## src/rtl/fifo_wr_frontend_if.sv

```systemverilog
// Stream and FIFO write-side bus for fifo_wr_frontend.
// master: the surrounding environment (upstream producer plus pointer logic).
// slave:  the write front end itself.
interface fifo_wr_frontend_if #(
    parameter int DSIZE = 8,
    parameter int ASIZE = 4
);
    logic             s_valid;
    logic [DSIZE-1:0] s_data;
    logic             s_ready;
    logic             winc;
    logic [DSIZE-1:0] wdata;
    logic             wfull;
    logic [ASIZE:0]   wptr;
    logic [ASIZE:0]   wq2_rptr;
    logic [ASIZE:0]   wlevel;
    logic             walmost_full;

    modport master (
        output s_valid, s_data, wfull, wptr, wq2_rptr,
        input  s_ready, winc, wdata, wlevel, walmost_full
    );

    modport slave (
        input  s_valid, s_data, wfull, wptr, wq2_rptr,
        output s_ready, winc, wdata, wlevel, walmost_full
    );
endinterface

```

## src/rtl/fifo_wr_frontend.sv

```systemverilog
// Write-domain ingress stage of the async FIFO.
// A 2-entry skid buffer turns the upstream valid/ready stream into winc/wdata
// with fully registered backpressure (s_ready depends only on buffer state),
// and a registered fill level / almost-full flag is derived from the Gray
// write pointer and the synchronized Gray read pointer.
// Optional build macro FIFO_WR_STATS_EN adds saturating write/stall counters.
module fifo_wr_frontend #(
    parameter int DSIZE        = 8,
    parameter int ASIZE        = 4,
    parameter int AFULL_THRESH = 12
) (
    input  logic                 wclk,
    input  logic                 wrst_n,
    fifo_wr_frontend_if.slave    bus
`ifdef FIFO_WR_STATS_EN
    ,
    output logic [15:0]          stat_wr_cnt,
    output logic [15:0]          stat_stall_cnt
`endif
);

    typedef enum logic [1:0] {
        EMPTY = 2'd0,
        ONE   = 2'd1,
        TWO   = 2'd2
    } state_t;

    localparam logic [ASIZE:0] AFULL_V = (ASIZE+1)'(AFULL_THRESH);

    state_t           state_q, state_d;
    logic [DSIZE-1:0] head_q, head_d;
    logic [DSIZE-1:0] skid_q, skid_d;
    logic [ASIZE:0]   wlevel_q;
    logic             walmost_full_q;
    logic [ASIZE:0]   diff;
    logic             s_ready_c;
    logic             winc_c;
    logic             acc;
    logic             drn;

    function automatic logic [ASIZE:0] gray2bin(input logic [ASIZE:0] g);
        logic [ASIZE:0] b;
        b = '0;
        b[ASIZE] = g[ASIZE];
        for (int i = ASIZE - 1; i >= 0; i--) begin
            b[i] = b[i+1] ^ g[i];
        end
        return b;
    endfunction

    assign acc = bus.s_valid & s_ready_c;
    assign drn = winc_c;

    // Skid buffer occupancy state register.
    always_ff @(posedge wclk or negedge wrst_n) begin
        if (!wrst_n) state_q <= EMPTY;
        else         state_q <= state_d;
    end

    // Occupancy next state: cnt + acc - drn.
    always_comb begin
        state_d = state_q;
        unique case (state_q)
            EMPTY:   if (acc) state_d = ONE;
            ONE: begin
                if (acc && !drn)      state_d = TWO;
                else if (!acc && drn) state_d = EMPTY;
            end
            TWO:     if (drn) state_d = ONE;
            default: state_d = EMPTY;
        endcase
    end

    // Handshake outputs decoded from registered state; wfull only gates winc.
    always_comb begin
        s_ready_c = (state_q != TWO);
        winc_c    = (state_q != EMPTY) && !bus.wfull;
    end

    // Data steering: head holds the next word to write, skid the one behind it.
    always_comb begin
        head_d = head_q;
        skid_d = skid_q;
        if (drn && state_q == TWO) begin
            head_d = skid_q;
        end else if (acc && (state_q == EMPTY || (state_q == ONE && drn))) begin
            head_d = bus.s_data;
        end
        if (acc && state_q == ONE && !drn) begin
            skid_d = bus.s_data;
        end
    end

    // Data registers; cleared on reset so stale words never reappear.
    always_ff @(posedge wclk or negedge wrst_n) begin
        if (!wrst_n) begin
            head_q <= '0;
            skid_q <= '0;
        end else begin
            head_q <= head_d;
            skid_q <= skid_d;
        end
    end

    // Modulo pointer difference; wraps correctly across the extra MSB.
    always_comb begin
        diff = gray2bin(bus.wptr) - gray2bin(bus.wq2_rptr);
    end

    // Registered level and almost-full, both from the same difference.
    always_ff @(posedge wclk or negedge wrst_n) begin
        if (!wrst_n) begin
            wlevel_q       <= '0;
            walmost_full_q <= 1'b0;
        end else begin
            wlevel_q       <= diff;
            walmost_full_q <= (diff >= AFULL_V);
        end
    end

    assign bus.s_ready      = s_ready_c;
    assign bus.winc         = winc_c;
    assign bus.wdata        = head_q;
    assign bus.wlevel       = wlevel_q;
    assign bus.walmost_full = walmost_full_q;

`ifdef FIFO_WR_STATS_EN
    logic [15:0] stat_wr_q;
    logic [15:0] stat_stall_q;

    // Saturating counters of write cycles and of cycles held off by wfull.
    always_ff @(posedge wclk or negedge wrst_n) begin
        if (!wrst_n) begin
            stat_wr_q    <= '0;
            stat_stall_q <= '0;
        end else begin
            if (winc_c && stat_wr_q != 16'hFFFF) begin
                stat_wr_q <= stat_wr_q + 16'd1;
            end
            if (state_q != EMPTY && bus.wfull && stat_stall_q != 16'hFFFF) begin
                stat_stall_q <= stat_stall_q + 16'd1;
            end
        end
    end

    assign stat_wr_cnt    = stat_wr_q;
    assign stat_stall_cnt = stat_stall_q;
`endif

endmodule

```

## src/flat_wrapper.sv

```systemverilog
// flat-port wrapper written by rule: the top's interface ports become plain ports
module fifo_wr_frontend_flat 
#(
    parameter int DSIZE        = 8,
    parameter int ASIZE        = 4,
    parameter int AFULL_THRESH = 12
)
  (wclk, wrst_n, bus_s_valid, bus_s_data, bus_wfull, bus_wptr, bus_wq2_rptr, bus_s_ready, bus_winc, bus_wdata, bus_wlevel, bus_walmost_full);
  fifo_wr_frontend_if #(.DSIZE(DSIZE), .ASIZE(ASIZE)) bus_i ();
  input  logic wclk;
  input  logic wrst_n;
  input wire logic [$bits(bus_i.s_valid)-1:0] bus_s_valid;
  input wire logic [$bits(bus_i.s_data)-1:0] bus_s_data;
  input wire logic [$bits(bus_i.wfull)-1:0] bus_wfull;
  input wire logic [$bits(bus_i.wptr)-1:0] bus_wptr;
  input wire logic [$bits(bus_i.wq2_rptr)-1:0] bus_wq2_rptr;
  output wire logic [$bits(bus_i.s_ready)-1:0] bus_s_ready;
  output wire logic [$bits(bus_i.winc)-1:0] bus_winc;
  output wire logic [$bits(bus_i.wdata)-1:0] bus_wdata;
  output wire logic [$bits(bus_i.wlevel)-1:0] bus_wlevel;
  output wire logic [$bits(bus_i.walmost_full)-1:0] bus_walmost_full;
  assign bus_i.s_valid = bus_s_valid;
  assign bus_i.s_data = bus_s_data;
  assign bus_i.wfull = bus_wfull;
  assign bus_i.wptr = bus_wptr;
  assign bus_i.wq2_rptr = bus_wq2_rptr;
  assign bus_s_ready = bus_i.s_ready;
  assign bus_winc = bus_i.winc;
  assign bus_wdata = bus_i.wdata;
  assign bus_wlevel = bus_i.wlevel;
  assign bus_walmost_full = bus_i.walmost_full;
  fifo_wr_frontend #(.DSIZE(DSIZE), .ASIZE(ASIZE), .AFULL_THRESH(AFULL_THRESH)) u_core (.wclk(wclk), .wrst_n(wrst_n), .bus(bus_i));
endmodule
```

## config.mk

```make
export PLATFORM = asap7
export DESIGN_NAME = fifo_wr_frontend_flat
export DESIGN_NICKNAME = d
export VERILOG_FILES = /design/src/rtl/fifo_wr_frontend_if.sv /design/src/rtl/fifo_wr_frontend.sv /design/src/flat_wrapper.sv
export SDC_FILE = /design/constraint.sdc
export NUM_CORES = 1
export LEC_CHECK = 0
export ABC_AREA = 1
export BUFFER_PORTS_ARGS = -buffer_cell BUFx2_ASAP7_75t_R
export CAP_MARGIN = 20
export CORE_ASPECT_RATIO = 1.1
export CORE_MARGIN = 1
export CORE_UTILIZATION = 40
export CORNER = BC
export DETAILED_ROUTE_END_ITERATION = 8
export SLEW_MARGIN = 15
export SYNTH_ARGS = -nofsm -noshare
export SYNTH_HDL_FRONTEND = slang
export SYNTH_SLANG_ARGS = --single-unit
```

## constraint.sdc

```tcl
# times in ps, capacitances in fF
create_clock -name wclk -period 270 [get_ports wclk]
set_clock_uncertainty 20 [all_clocks]
set_input_delay 27 -clock wclk [delete_from_list [all_inputs] [get_ports wclk]]
set_output_delay 27 -clock wclk [all_outputs]
set_load 0.5 [all_outputs]
```

; ---- Yosys cells after proc, flatten, opt, wreduce, memory -nomap -nowiden
; Index checks and enable logic that the tools add are counted.
[op_classes]
addsub = 1
order_cmp = 1
eq_ne = 6
mux = 7
bitwise = 9
reduce_logical = 16
[op_table]
columns = op, n
row1 = $mux 8, 2
row2 = $logic_and 1x1->1, 8
row3 = $mux 2, 4
row4 = $xor 1x1->1, 8
row5 = $pmux 2 s3, 1
row6 = $ge 5x4->1 const B, 1
row7 = $sub 5x5->5, 1
row8 = $ne 2x1->1 const B, 2
row9 = $reduce_bool 2->1, 2
row10 = $logic_not 1->1, 3
row11 = $ne 3x1->1 const B, 1
row12 = $reduce_and 3->1, 1
row13 = $eq 2x1->1 const B, 1
row14 = $eq 2x2->1 const B, 1
row15 = $logic_not 2->1, 1
row16 = $ne 2x2->1 const B, 1
row17 = $and 1x1->1, 1
row18 = $logic_or 1x1->1, 1
[word_totals]
regBits = 24
output_inout_bits = 16
word_cells = 45

; ---- Depth between registers and ports, before layout
; Gate-level depths: netlist of the first run.
[logic_depth]
ltp_word = 7
ltp_mapped = 11
ltp_nobuf = 11

; ---- Worst setup path after synthesis of the first run
; Ideal clock, no wire load.
[synth_timing]
path_kind = input-to-reg
start = input port bus_wq2_rptr[3]
end = register u_core.walmost_full_q, in the netlist u_core.bus.walmost_full
setup_ps = 15.0
arrival_ps = 198.5
required_time_ps = 235.0
setup_slack_ps = 36.5
cell_stages = 11
n_path_buf = 0
cell_sequence = XOR2x2 -> NAND2x1 -> AOI21x1 -> OAI21x1 -> NAND2x1 -> NAND2x2 -> FAx1 -> OA21x2 -> XOR2x2 -> INVx2 -> OAI21x1
[synth_via]
elab_chain_len = 6
[synth_rtl]
columns = element, line_no
row1 = from (decl), flat_wrapper.sv:16  ; input wire logic [$bits(bus_i.wq2_rptr)-1:0] bus_wq2_rptr;
row2 = $xor 1x1->1 *, fifo_wr_frontend.sv:46  ; b[i] = b[i+1] ^ g[i];
row3 = $xor 1x1->1 (3 in series), fifo_wr_frontend.sv:46
row4 = $sub 5x5->5 *, fifo_wr_frontend.sv:107  ; diff = gray2bin(bus.wptr) - gray2bin(bus.wq2_rptr);
row5 = named net u_core.diff[4], fifo_wr_frontend.sv:35  ; logic [ASIZE:0] diff;
row6 = $ge 5x4->1 *, fifo_wr_frontend.sv:117  ; walmost_full_q <= (diff >= AFULL_V);
row7 = to (signal assigned), fifo_wr_frontend.sv:117
row8 = to (decl), fifo_wr_frontend.sv:34  ; logic walmost_full_q;
; The timed path passes the listed nets; every way through them passes the cells marked *.
; A chain may end at the register's enable or synchronous reset.

; ---- Final worst setup path of the first run
[layout_timing]
start = register u_core.state_q[1]
end = register u_core.head_q[7], in the netlist u_core.bus.wdata[7]
[layout_via]
elab_chain_len = 6
[layout_rtl]
columns = element, line_no
row1 = from (decl), fifo_wr_frontend.sv:30  ; state_t state_q, state_d;
row2 = from (signal assigned), fifo_wr_frontend.sv:57  ; else state_q <= state_d;
row3 = $reduce_bool 2->1, fifo_wr_frontend.sv:77  ; winc_c = (state_q != EMPTY) && !bus.wfull;
row4 = $logic_and 1x1->1, fifo_wr_frontend.sv:77
row5 = $logic_and 1x1->1, fifo_wr_frontend.sv:86  ; end else if (acc && (state_q == EMPTY || (state_q == ONE && drn))) begin
row6 = $logic_or 1x1->1, fifo_wr_frontend.sv:86
row7 = $logic_and 1x1->1, fifo_wr_frontend.sv:86
row8 = $reduce_bool 2->1 (no line), --
row9 = to (signal assigned), fifo_wr_frontend.sv:97  ; head_q <= '0;
row10 = to (signal assigned), fifo_wr_frontend.sv:100  ; head_q <= head_d;
row11 = to (decl), fifo_wr_frontend.sv:31  ; logic [DSIZE-1:0] head_q, head_d;
; Parallel ways exist; a longest one is shown, timed or not.

==> results.cfg, run 1 <==
[cts]
cts_hold_buf = 22
clock-sinks = 24
clock_tree.root_cell = BUFx2
postCtsSetupRepairBufs = 0
numCtsBuffers = 3
cts.repair.resized = 0
cts_tree = built
ctsLongestPathBuffers = 2
h-tree-depth = 1
clk_latency_ps = 36
path_clk_slew_ps = 30

[route]
routed_via_density = 5.16
first_pass_iters = 2
route.detailed.drc = 0
first_iter_violations = 10
wl_per_cell_um = 1.20
ant_nets = 0
wirelength_um = 364
vias = 1569

[timing]
finalSetupViolations = 0
relSlewSlack = 0.758
tightest_slew_ps = 77.5
fin_setup_tns_ps = 0
drv_slew = 0
fin_crit_ps = 223
hold_violations = 4
timing.fmax_mhz = 4480
hold_ws_ps = -1.73
rsz0062_at_grt = no
fin_crit_sh = 0.827

[synth]
ys_seq_area_frac = 0.411
synth-seq-cells = 24
synth_area_um2 = 22.1
ys_warn_count = 1
syn-instance-count = 164
syn_avg_cell_area_um2 = 0.135
synth_cell_type_count = 22

[worst_hold_path]
min_path_type = primary input to asynchronous set/reset pin

[placement]
placed_area_um2 = 27.3
port_buffers = 37
gp_congestion = 0.505
dpl.hpwl_um = 285

[floorplanning]
start_util = 0.417
rows = 28
die_w_um = 9.09
die_height_um = 9.80
core_area_um2 = 53.1
io_pins = 38
die_area_um2 = 89.1

[pwr]
power_density_nw_per_um2 = 16600
combPwrFrac = 0.428
total_power_uw = 488
vdd_drop_max_mv = 3.84
p_leak_uw = 0.0144
p_int_uw = 324
p_seq_frac = 0.425
swShare = 0.336
p_switching_uw = 164
power_frac_clock = 0.147

[setup_path]
r2r_start = u_core.state_q[1]
path_delay_family = flip-flops
cp.buffers_inverters = 3
crit_required_ps = 273
worstSetupPathType = register to register
worstPathArrival_ps = 226
cpMaxStageDelayCell = DFFASRHQNx1
path_cells = INVx1, AND3x1, INVx1, AND2x2, INVx1, OA211x2, AO21x1
cp-end-kind = register
startpoint = u_core.state_q[1]
slowest_delay_ps = 51
cp-start-kind = register
worstPathMaxFanout = 9
cpMostUsedCell = INVx1

[outcome]
violations = negative hold slack
status = finished, violations left

[final_layout]
syn2layout_area_growth_pct = 32.6
drive_above_1_share = 0.387
final_area_um2 = 29.3
diodes = 0
layout.nets = 272
nFillCells = 314

[global_route]
first_global_vias = 1518
overflow = 0
grt_first_pass_wirelength_um = 633
grt_usage = 0.0545
grt_max_degree = 25

[run]
max-cap-violations = 0
-- layer usage --
layer  up-vias  wire length (µm)  track usage
M3          75               165       0.0973
M6           0                 0            0
M7           -                 0            0
M5           0                18       0.0227
M1         652                 -            -
M2         821               146        0.130
M4          21                33       0.0197
-- path summary, 6_finish.rpt --
| check | to | slack (ps) | cells past startpoint |
|---|---|---|---|
| max | u_core.bus.wdata[7] | 47 | 7 |
| min | u_core.bus.wdata[4] | -2 | 3 |
| max reg2reg | u_core.bus.wdata[7] | 47 | 7 |
| min reg2reg | u_core.bus.wdata[2] | 28 | 2 |
| max in group asynchronous | u_core.bus.wlevel[4] | 210 | 3 |
| min in group wclk | u_core.bus.wlevel[0] | 3 | 4 |
-- flip-flops by register name, indices dropped and copies added, names as in the netlist --
signal,cells
u_core.state_q,2
u_core.bus.wlevel,5
u_core.bus.wdata,8
u_core.skid_q,8
u_core.bus.walmost_full,1
-- logic make-up (layout without fill, tap and decap cells) --
kind of cell	count (synthesis)	count (layout)	synth area share
compound gates	48	48	0.228
xor+xnor	12	12	0.0883
fa+ha+maj	2	2	0.0152
buf+inv	36	97	0.0771
flops	24	24	0.411
other cells	1	24	0.00198
simple gates	41	41	0.178
-- cell usage in the layout (no fill, tap or decap) --
| cell | n |
|---|---|
| NOR2x1 | 14 |
| BUFx8 | 1 |
| AOI21x1 | 11 |
| AND3x1 | 1 |
| OAI21x1 | 9 |
| AO21x1 | 18 |
| XOR2x2 | 7 |
| NAND2x2 | 4 |
| FAx1 | 1 |
| BUFx3 | 1 |
| TIEHIx1 | 24 |
| NAND2x1 | 16 |
| XNOR2x2 | 3 |
| BUFx2 | 62 |
| AO32x1 | 2 |
| OA211x2 | 6 |
| DFFASRHQNx1 | 24 |
| NOR2x2 | 2 |
| INVx2 | 3 |
| MAJx2 | 1 |
| INVx1 | 30 |
| XOR2x1 | 2 |
| OA21x2 | 2 |
| AND2x2 | 4 |
-- worst min-delay path: stages --
cell	delay [ps]
BUFx2	10
BUFx2	11
BUFx2	36
-- cell usage after synthesis --
master	count	share of area
INVx1	30	0.059
DFFASRHQNx1	24	0.41
AO21x1	18	0.071
NAND2x1	16	0.063
NOR2x1	14	0.055
AOI21x1	11	0.058
OAI21x1	9	0.047
XOR2x2	7	0.051
OA211x2	6	0.032
AND2x2	4	0.016
NAND2x2	4	0.026
BUFx2	3	0.0099
INVx2	3	0.0079
XNOR2x2	3	0.022
AO32x1	2	0.011
NOR2x2	2	0.013
OA21x2	2	0.0092
XOR2x1	2	0.016
AND3x1	1	0.0040
FAx1	1	0.0092
MAJx2	1	0.0059
TIEHIx1	1	0.0020
-- metrics by stage --
step                      utilization  worst slack, ps  std cells  hold slack, ps
after global placement          0.515             13.7        278            20.8
after global routing            0.552             39.4        304           0.276
after CTS                       0.552             46.7        304           0.457
after floorplan                     -             36.5        187           -9.90
final                           0.552             46.8        304           -1.73
after detailed placement        0.515             12.6        278            21.2
-- cell type report --
cell class,count,area (µm²),share of cell area
Multi-Input combinational cell,103,11.3,0.384
Tap cell,56,1.63,0.0557
Inverter,33,1.49,0.0507
Tie cell,24,1.05,0.0358
Clock buffer,4,0.394,0.0134
Timing Repair Buffer,60,4.39,0.150
Sequential cell,24,9.10,0.310
-- power by group through the flow --
stage	combinational, µW	clock [µW]	sequential, µW
finish	209	71.6	207
global route	221	76.0	210
CTS	211	73.2	207
detailed placement	204	0	211
global placement	204	0	211
floorplan	151	0	209
No activity file was read; power rests on OpenSTA's default activity.
==> run 2, diff against run 1 <==
Settings changed: ABC_AREA 1 to 0, PLACE_DENSITY set to 0.66.
Clock period 270 ps to 200 ps, I/O delays scaled along.
==> run 2 against run 1 <==
The flow finishes with violations (negative setup slack). Critical path type is now primary input to register. Via count shrank 2.7%. Global-route usage grew 0.10 points. Clock-buffer cell count is the same. Final area grew 3.9%.
==> results.cfg, run 2 <==
[route]
top_layer = M5
first_pass_iters = 2
wl_m4_um = 28
wirelength_um = 351
m3_length_um = 181
routed_via_density = 4.81
first_iter_violations = 26
vias = 1526
route.detailed.drc = 0
wl_per_cell_um = 1.11
wl_m2_um = 122
ant_nets = 0

[final_layout]
final_common_cell = BUFx2
syn2layout_area_growth_pct = 47.6
layout_common_cells = BUFx2, AO21x1, INVx1
drive_above_1_share = 0.456
layout.nets = 287
diodes = 0

[pwr]
vdd_drop_max_mv = 4.48
p_seq_frac = 0.402
total_power_uw = 765
swShare = 0.312
p_int_uw = 526
combPwrFrac = 0.473
power_density_nw_per_um2 = 25100
power_frac_clock = 0.125
p_leak_uw = 0.0153
p_switching_uw = 239

[timing]
tightest_slew_ps = 100
finalSetupViolations = 2
timing.fmax_mhz = 4060
setup_slack_ps = -46.4
fin_crit_sh = 1.23
drv_slew = 0
rsz0062_at_grt = yes
hold_violations = 0
relSlewSlack = 0.686
fin_crit_ps = 246

[setup_path]
worstSetupPathType = primary input to register
crit_required_ps = 202
cpMaxStageDelayCell = XNOR2x2
cp-start-kind = primary input
worstPathMaxFanout = 2
r2r_slack_ps = 7
path_cells = BUFx6f, XOR2x2, XNOR2x2, XNOR2x2, XNOR2x1, NAND2x1, FAx1, MAJx2, OA21x2, AO21x1, XNOR2x2, AO31x2
cpMostUsedCell = XNOR2x2
slowest_delay_ps = 28
worstPathArrival_ps = 249
cp-end-kind = register

[synth]
synth_compound_area_frac = 0.181
synth_area_um2 = 20.6
syn_avg_cell_area_um2 = 0.139
synth_cell_type_count = 24
postSynth.asyncResetShare = 1.00
ys.flop_type = DFFASRHQNx1
syn-instance-count = 149
synth-seq-cells = 24
synth_xor_area_frac = 0.127
yosys.area.top_type = DFFASRHQNx1
synth_top_area_frac = 0.441
synth_top_cells_by_count = AO21x1, INVx1, DFFASRHQNx1
synth_comb_area_leader = compound AO/OA/AOI/OAI gates
synth_simple_gate_area_frac = 0.153
ys_seq_area_frac = 0.441
synth_fa_ha_area_frac = 0.0226
ys_warn_count = 1
yosys-top-cells-area = DFFASRHQNx1, AO21x1, NOR2x1

[global_route]
grt_first_pass_wirelength_um = 616
overflow = 0
grt_usage = 0.0556
grt_max_degree = 25
first_global_vias = 1584

[outcome]
status = finished, violations left
violations = negative setup slack

[placement]
port_buffers = 37
dpl.hpwl_um = 266
dp_slack_ps = -88.4
gp_congestion = 0.498

[floorplanning]
die_area_um2 = 84.4
start_util = 0.416
die_w_um = 8.85
io_pins = 38
rows = 27
core_area_um2 = 49.6
die_height_um = 9.53

[run]
max-cap-violations = 0

[cts]
clock_tree.root_cell = BUFx2
clk_latency_ps = 36
cts_tree = built
h-tree-depth = 1
path_clk_slew_ps = 27
ctsLongestPathBuffers = 2
clock-sinks = 24
numCtsBuffers = 3

[worst_hold_path]
min_path_type = primary input to register
## run 2: metal layers
metal | GRT usage | vias to the layer above
M6 | 0 | 0
M3 | 0.119 | 65
M4 | 0.0163 | 25
M7 | 0 | -
M2 | 0.107 | 776
M5 | 0.0281 | 0
M1 | - | 660
## run 2: logic make-up (layout without fill, tap and decap cells)
logic type / Yosys count / count (layout)
compound gates: 38 / 38
xor+xnor: 16 / 16
fa+ha+maj: 3 / 3
buf+inv: 31 / 122
flops: 24 / 24
other cells: 1 / 24
simple gates: 36 / 36
## run 2: power groups by stage
stage	clock network (µW)	registers (µW)	logic, µW
finish	95.5	308	361
CTS	98.4	309	360
floorplan	0	310	220
global placement	0	314	316
global route	101	311	381
detailed placement	0	314	318
## run 2: repair_timing
item                                    CTS  global route
setup buffers                             3             1
gates cloned                              0             0
endpoints found under the setup margin    2             4
resized for setup                         6             0
hold endpoints to repair                 44             2
hold buffers                             33             1
pin swaps                                 0             0
## run 2: worst paths after layout
check | startpoint | to | cells past startpoint
min reg2reg | u_core.bus.wdata[2] | u_core.bus.wdata[2] | 2
min | bus_s_data[2] | u_core.bus.wdata[2] | 4
max reg2reg | u_core.state_q[1] | u_core.bus.wdata[0] | 4
max in group asynchronous | wrst_n | u_core.bus.wlevel[4] | 4
min in group asynchronous | wrst_n | u_core.bus.wdata[7] | 4
max | bus_wq2_rptr[4] | u_core.bus.walmost_full | 12
## run 2: final cells by class
cell class | instances | area (µm²)
multi-input cells | 93 | 9.99
inverters | 26 | 1.15
flip-flops and latches | 24 | 9.10
tie cells | 24 | 1.05
clock buffers | 4 | 0.394
fillers | 280 | 19.1
repair buffers | 92 | 7.22
well taps | 54 | 1.57
## run 2: through the flow
step	std cells	hold slack, ps	utilization	instance area [µm²]	TNS, ps
after global routing	317	0.284	0.614	30.5	-82.9
after floorplan	172	-16.9	-	21.7	-212
after global placement	275	13.3	0.546	27.1	-201
after detailed placement	275	13.7	0.546	27.1	-214
after CTS	315	0.119	0.611	30.3	-74.0
final	317	1.84	0.614	30.5	-75.6
## run 2: critical path: cells and delay by family
family	cells	cell delay, ps
buffers and inverters	1	9
adder cells (fa/ha/maj)	2	41
AND/OR/NAND/NOR	1	13
AO/OA/AOI/OAI	3	50
XOR/XNOR	5	114
==> run 3, diff against run 2 <==
Settings changed: CORE_UTILIZATION 40 to 35, PLACE_DENSITY 0.66 to unset, SETUP_SLACK_MARGIN set to 15.0.
==> run 3 against run 2 <==
The flow finishes with violations (negative hold slack, negative setup slack). Clock-buffer cell count down 1. Hold slack worse by 2.6 ps. Worst setup slack improved by 2.3 ps. Critical path depth did not move. Clock power decreased by 18%. Non-clock buffer count shrank 3. Final area down 0.29%. Cell count rose by 0.32%. Sequential share of layout area grew 0.086 points. Die area up 11%. Critical path type unchanged. Largest cell class unchanged.
==> results.cfg, run 3 (same netlist as run 2, synthesis figures left out) <==
[final_layout]
diodes = 0
syn2layout_area_growth_pct = 47.2
multi_input_area_um2 = 9.99
final_area_um2 = 30.4
nFillCells = 323
fin_cells = 318
layout.nets = 284
layout_common_cells = BUFx2, AO21x1, INVx1
drive_above_1_share = 0.450
post-route-util = 0.532
final_common_cell = BUFx2
register_area_um2 = 9.10

[setup_path]
worstPathMaxFanout = 2
crit_end = u_core.bus.walmost_full
startpoint = bus_wq2_rptr[4]
reg2reg_depth = 5
r2r_start = u_core.state_q[0]
r2r-end = u_core.skid_q[3]
worstPathArrival_ps = 248
r2r_slack_ps = 22
worstSetupPathType = primary input to register
cp-start-kind = primary input
crit_required_ps = 204
cp-end-kind = register

[route]
wirelength_um = 342
wl_per_cell_um = 1.08
first_iter_violations = 15
routed_via_density = 4.88
ant_nets = 0
route.detailed.drc = 0
vias = 1552
first_pass_iters = 3

[timing]
finalSetupViolations = 2
tightest_slew_ps = 77.9
rsz0062_at_grt = yes
fin_crit_ps = 244
relSlewSlack = 0.757
drv_slew = 0
fin_crit_sh = 1.22
hold_ws_ps = -0.718
timing.fmax_mhz = 4100
setup_slack_ps = -44.1
hold_violations = 1

[pwr]
total_power_uw = 734
power_density_nw_per_um2 = 24200
p_leak_uw = 0.0153
vdd_drop_max_mv = 4.61

[worst_hold_path]
min_path_type = primary input to register

[global_route]
first_global_vias = 1499
grt_max_degree = 25
grt_first_pass_wirelength_um = 594
grt_usage = 0.0480
overflow = 0

[cts]
path_clk_slew_ps = 29
clk_latency_ps = 36
clock-sinks = 24
cts_tree = built
ctsLongestPathBuffers = 2
numCtsBuffers = 3
clock_tree.root_cell = BUFx2
h-tree-depth = 1

[placement]
gp_congestion = 0.523
placedCellCount = 279
placed_area_um2 = 27.2
dpl.hpwl_um = 257
port_buffers = 37
dp_slack_ps = -91.3

[floorplanning]
die_area_um2 = 93.7
die_w_um = 9.32
io_pins = 38
die_height_um = 10.1
start_util = 0.362
core_area_um2 = 57.1
rows = 29

[outcome]
violations = negative hold slack, negative setup slack
status = finished, violations left

[run]
max-cap-violations = 0
## run 3: what timing repair did
action	4_1_cts	5_1_grt
hold buffers	31	0
setup buffers	4	0
pin swaps	4	2
hold endpoints to repair	44	0
resized for setup	6	3
endpoints found under the setup margin	12	8
gates cloned	0	0
## run 3: final cells by class
class / instances / share of cell area
clock buffer: 3 / 0.00720
tie: 24 / 0.0345
multi-input combinational: 93 / 0.329
clock inverter: 1 / 0.00240
timing repair buffer: 89 / 0.234
tap: 58 / 0.0557
sequential: 24 / 0.299
inverter: 26 / 0.0379
## run 3: worst min path at each step
stage	startpoint	to	slack, ps	cells after the start
final	bus_wq2_rptr[0]	u_core.bus.wlevel[1]	-0.7	5
after global routing	bus_wq2_rptr[0]	u_core.bus.wlevel[1]	0.3	5
after CTS	bus_wq2_rptr[0]	u_core.bus.wlevel[1]	-2	5
after detailed placement	wrst_n	u_core.skid_q[7]	12	1
after global placement	wrst_n	u_core.skid_q[7]	12	1
after floorplan	wrst_n	u_core.bus.walmost_full	-17	0
## run 3: worst max-delay path, stage by stage
cell	delay, ps
BUFx6f	9
XOR2x2	24
XNOR2x2	22
XNOR2x2	28
XNOR2x1	18
NAND2x1	13
FAx1	17
MAJx2	23
OA21x2	16
AO21x1	16
XNOR2x2	22
AO31x2	17
## run 3: routing by layer
metal | vias to the layer above | GRT usage | routed length, µm
M4 | 15 | 0.0135 | 29
M5 | 0 | 0.0253 | 15
M2 | 816 | 0.0946 | 124
M1 | 654 | - | -
M3 | 67 | 0.101 | 173
M7 | - | 0 | 0
M6 | 0 | 0 | 0
## run 3: report_power, final
group          total (µW)  switching (µW)  internal [µW]
clock network        78.4            54.9           23.5
logic                 350             139            211
registers             306            43.0            263
total                 734             237            497
## run 3: metrics by stage
stage,TNS [ps],hold slack [ps]
floorplan,-212,-16.9
detailed placement,-224,12.2
global placement,-220,12.4
finish,-71.6,-0.718
global route,-75.0,0.287
CTS,-72.5,-2.24
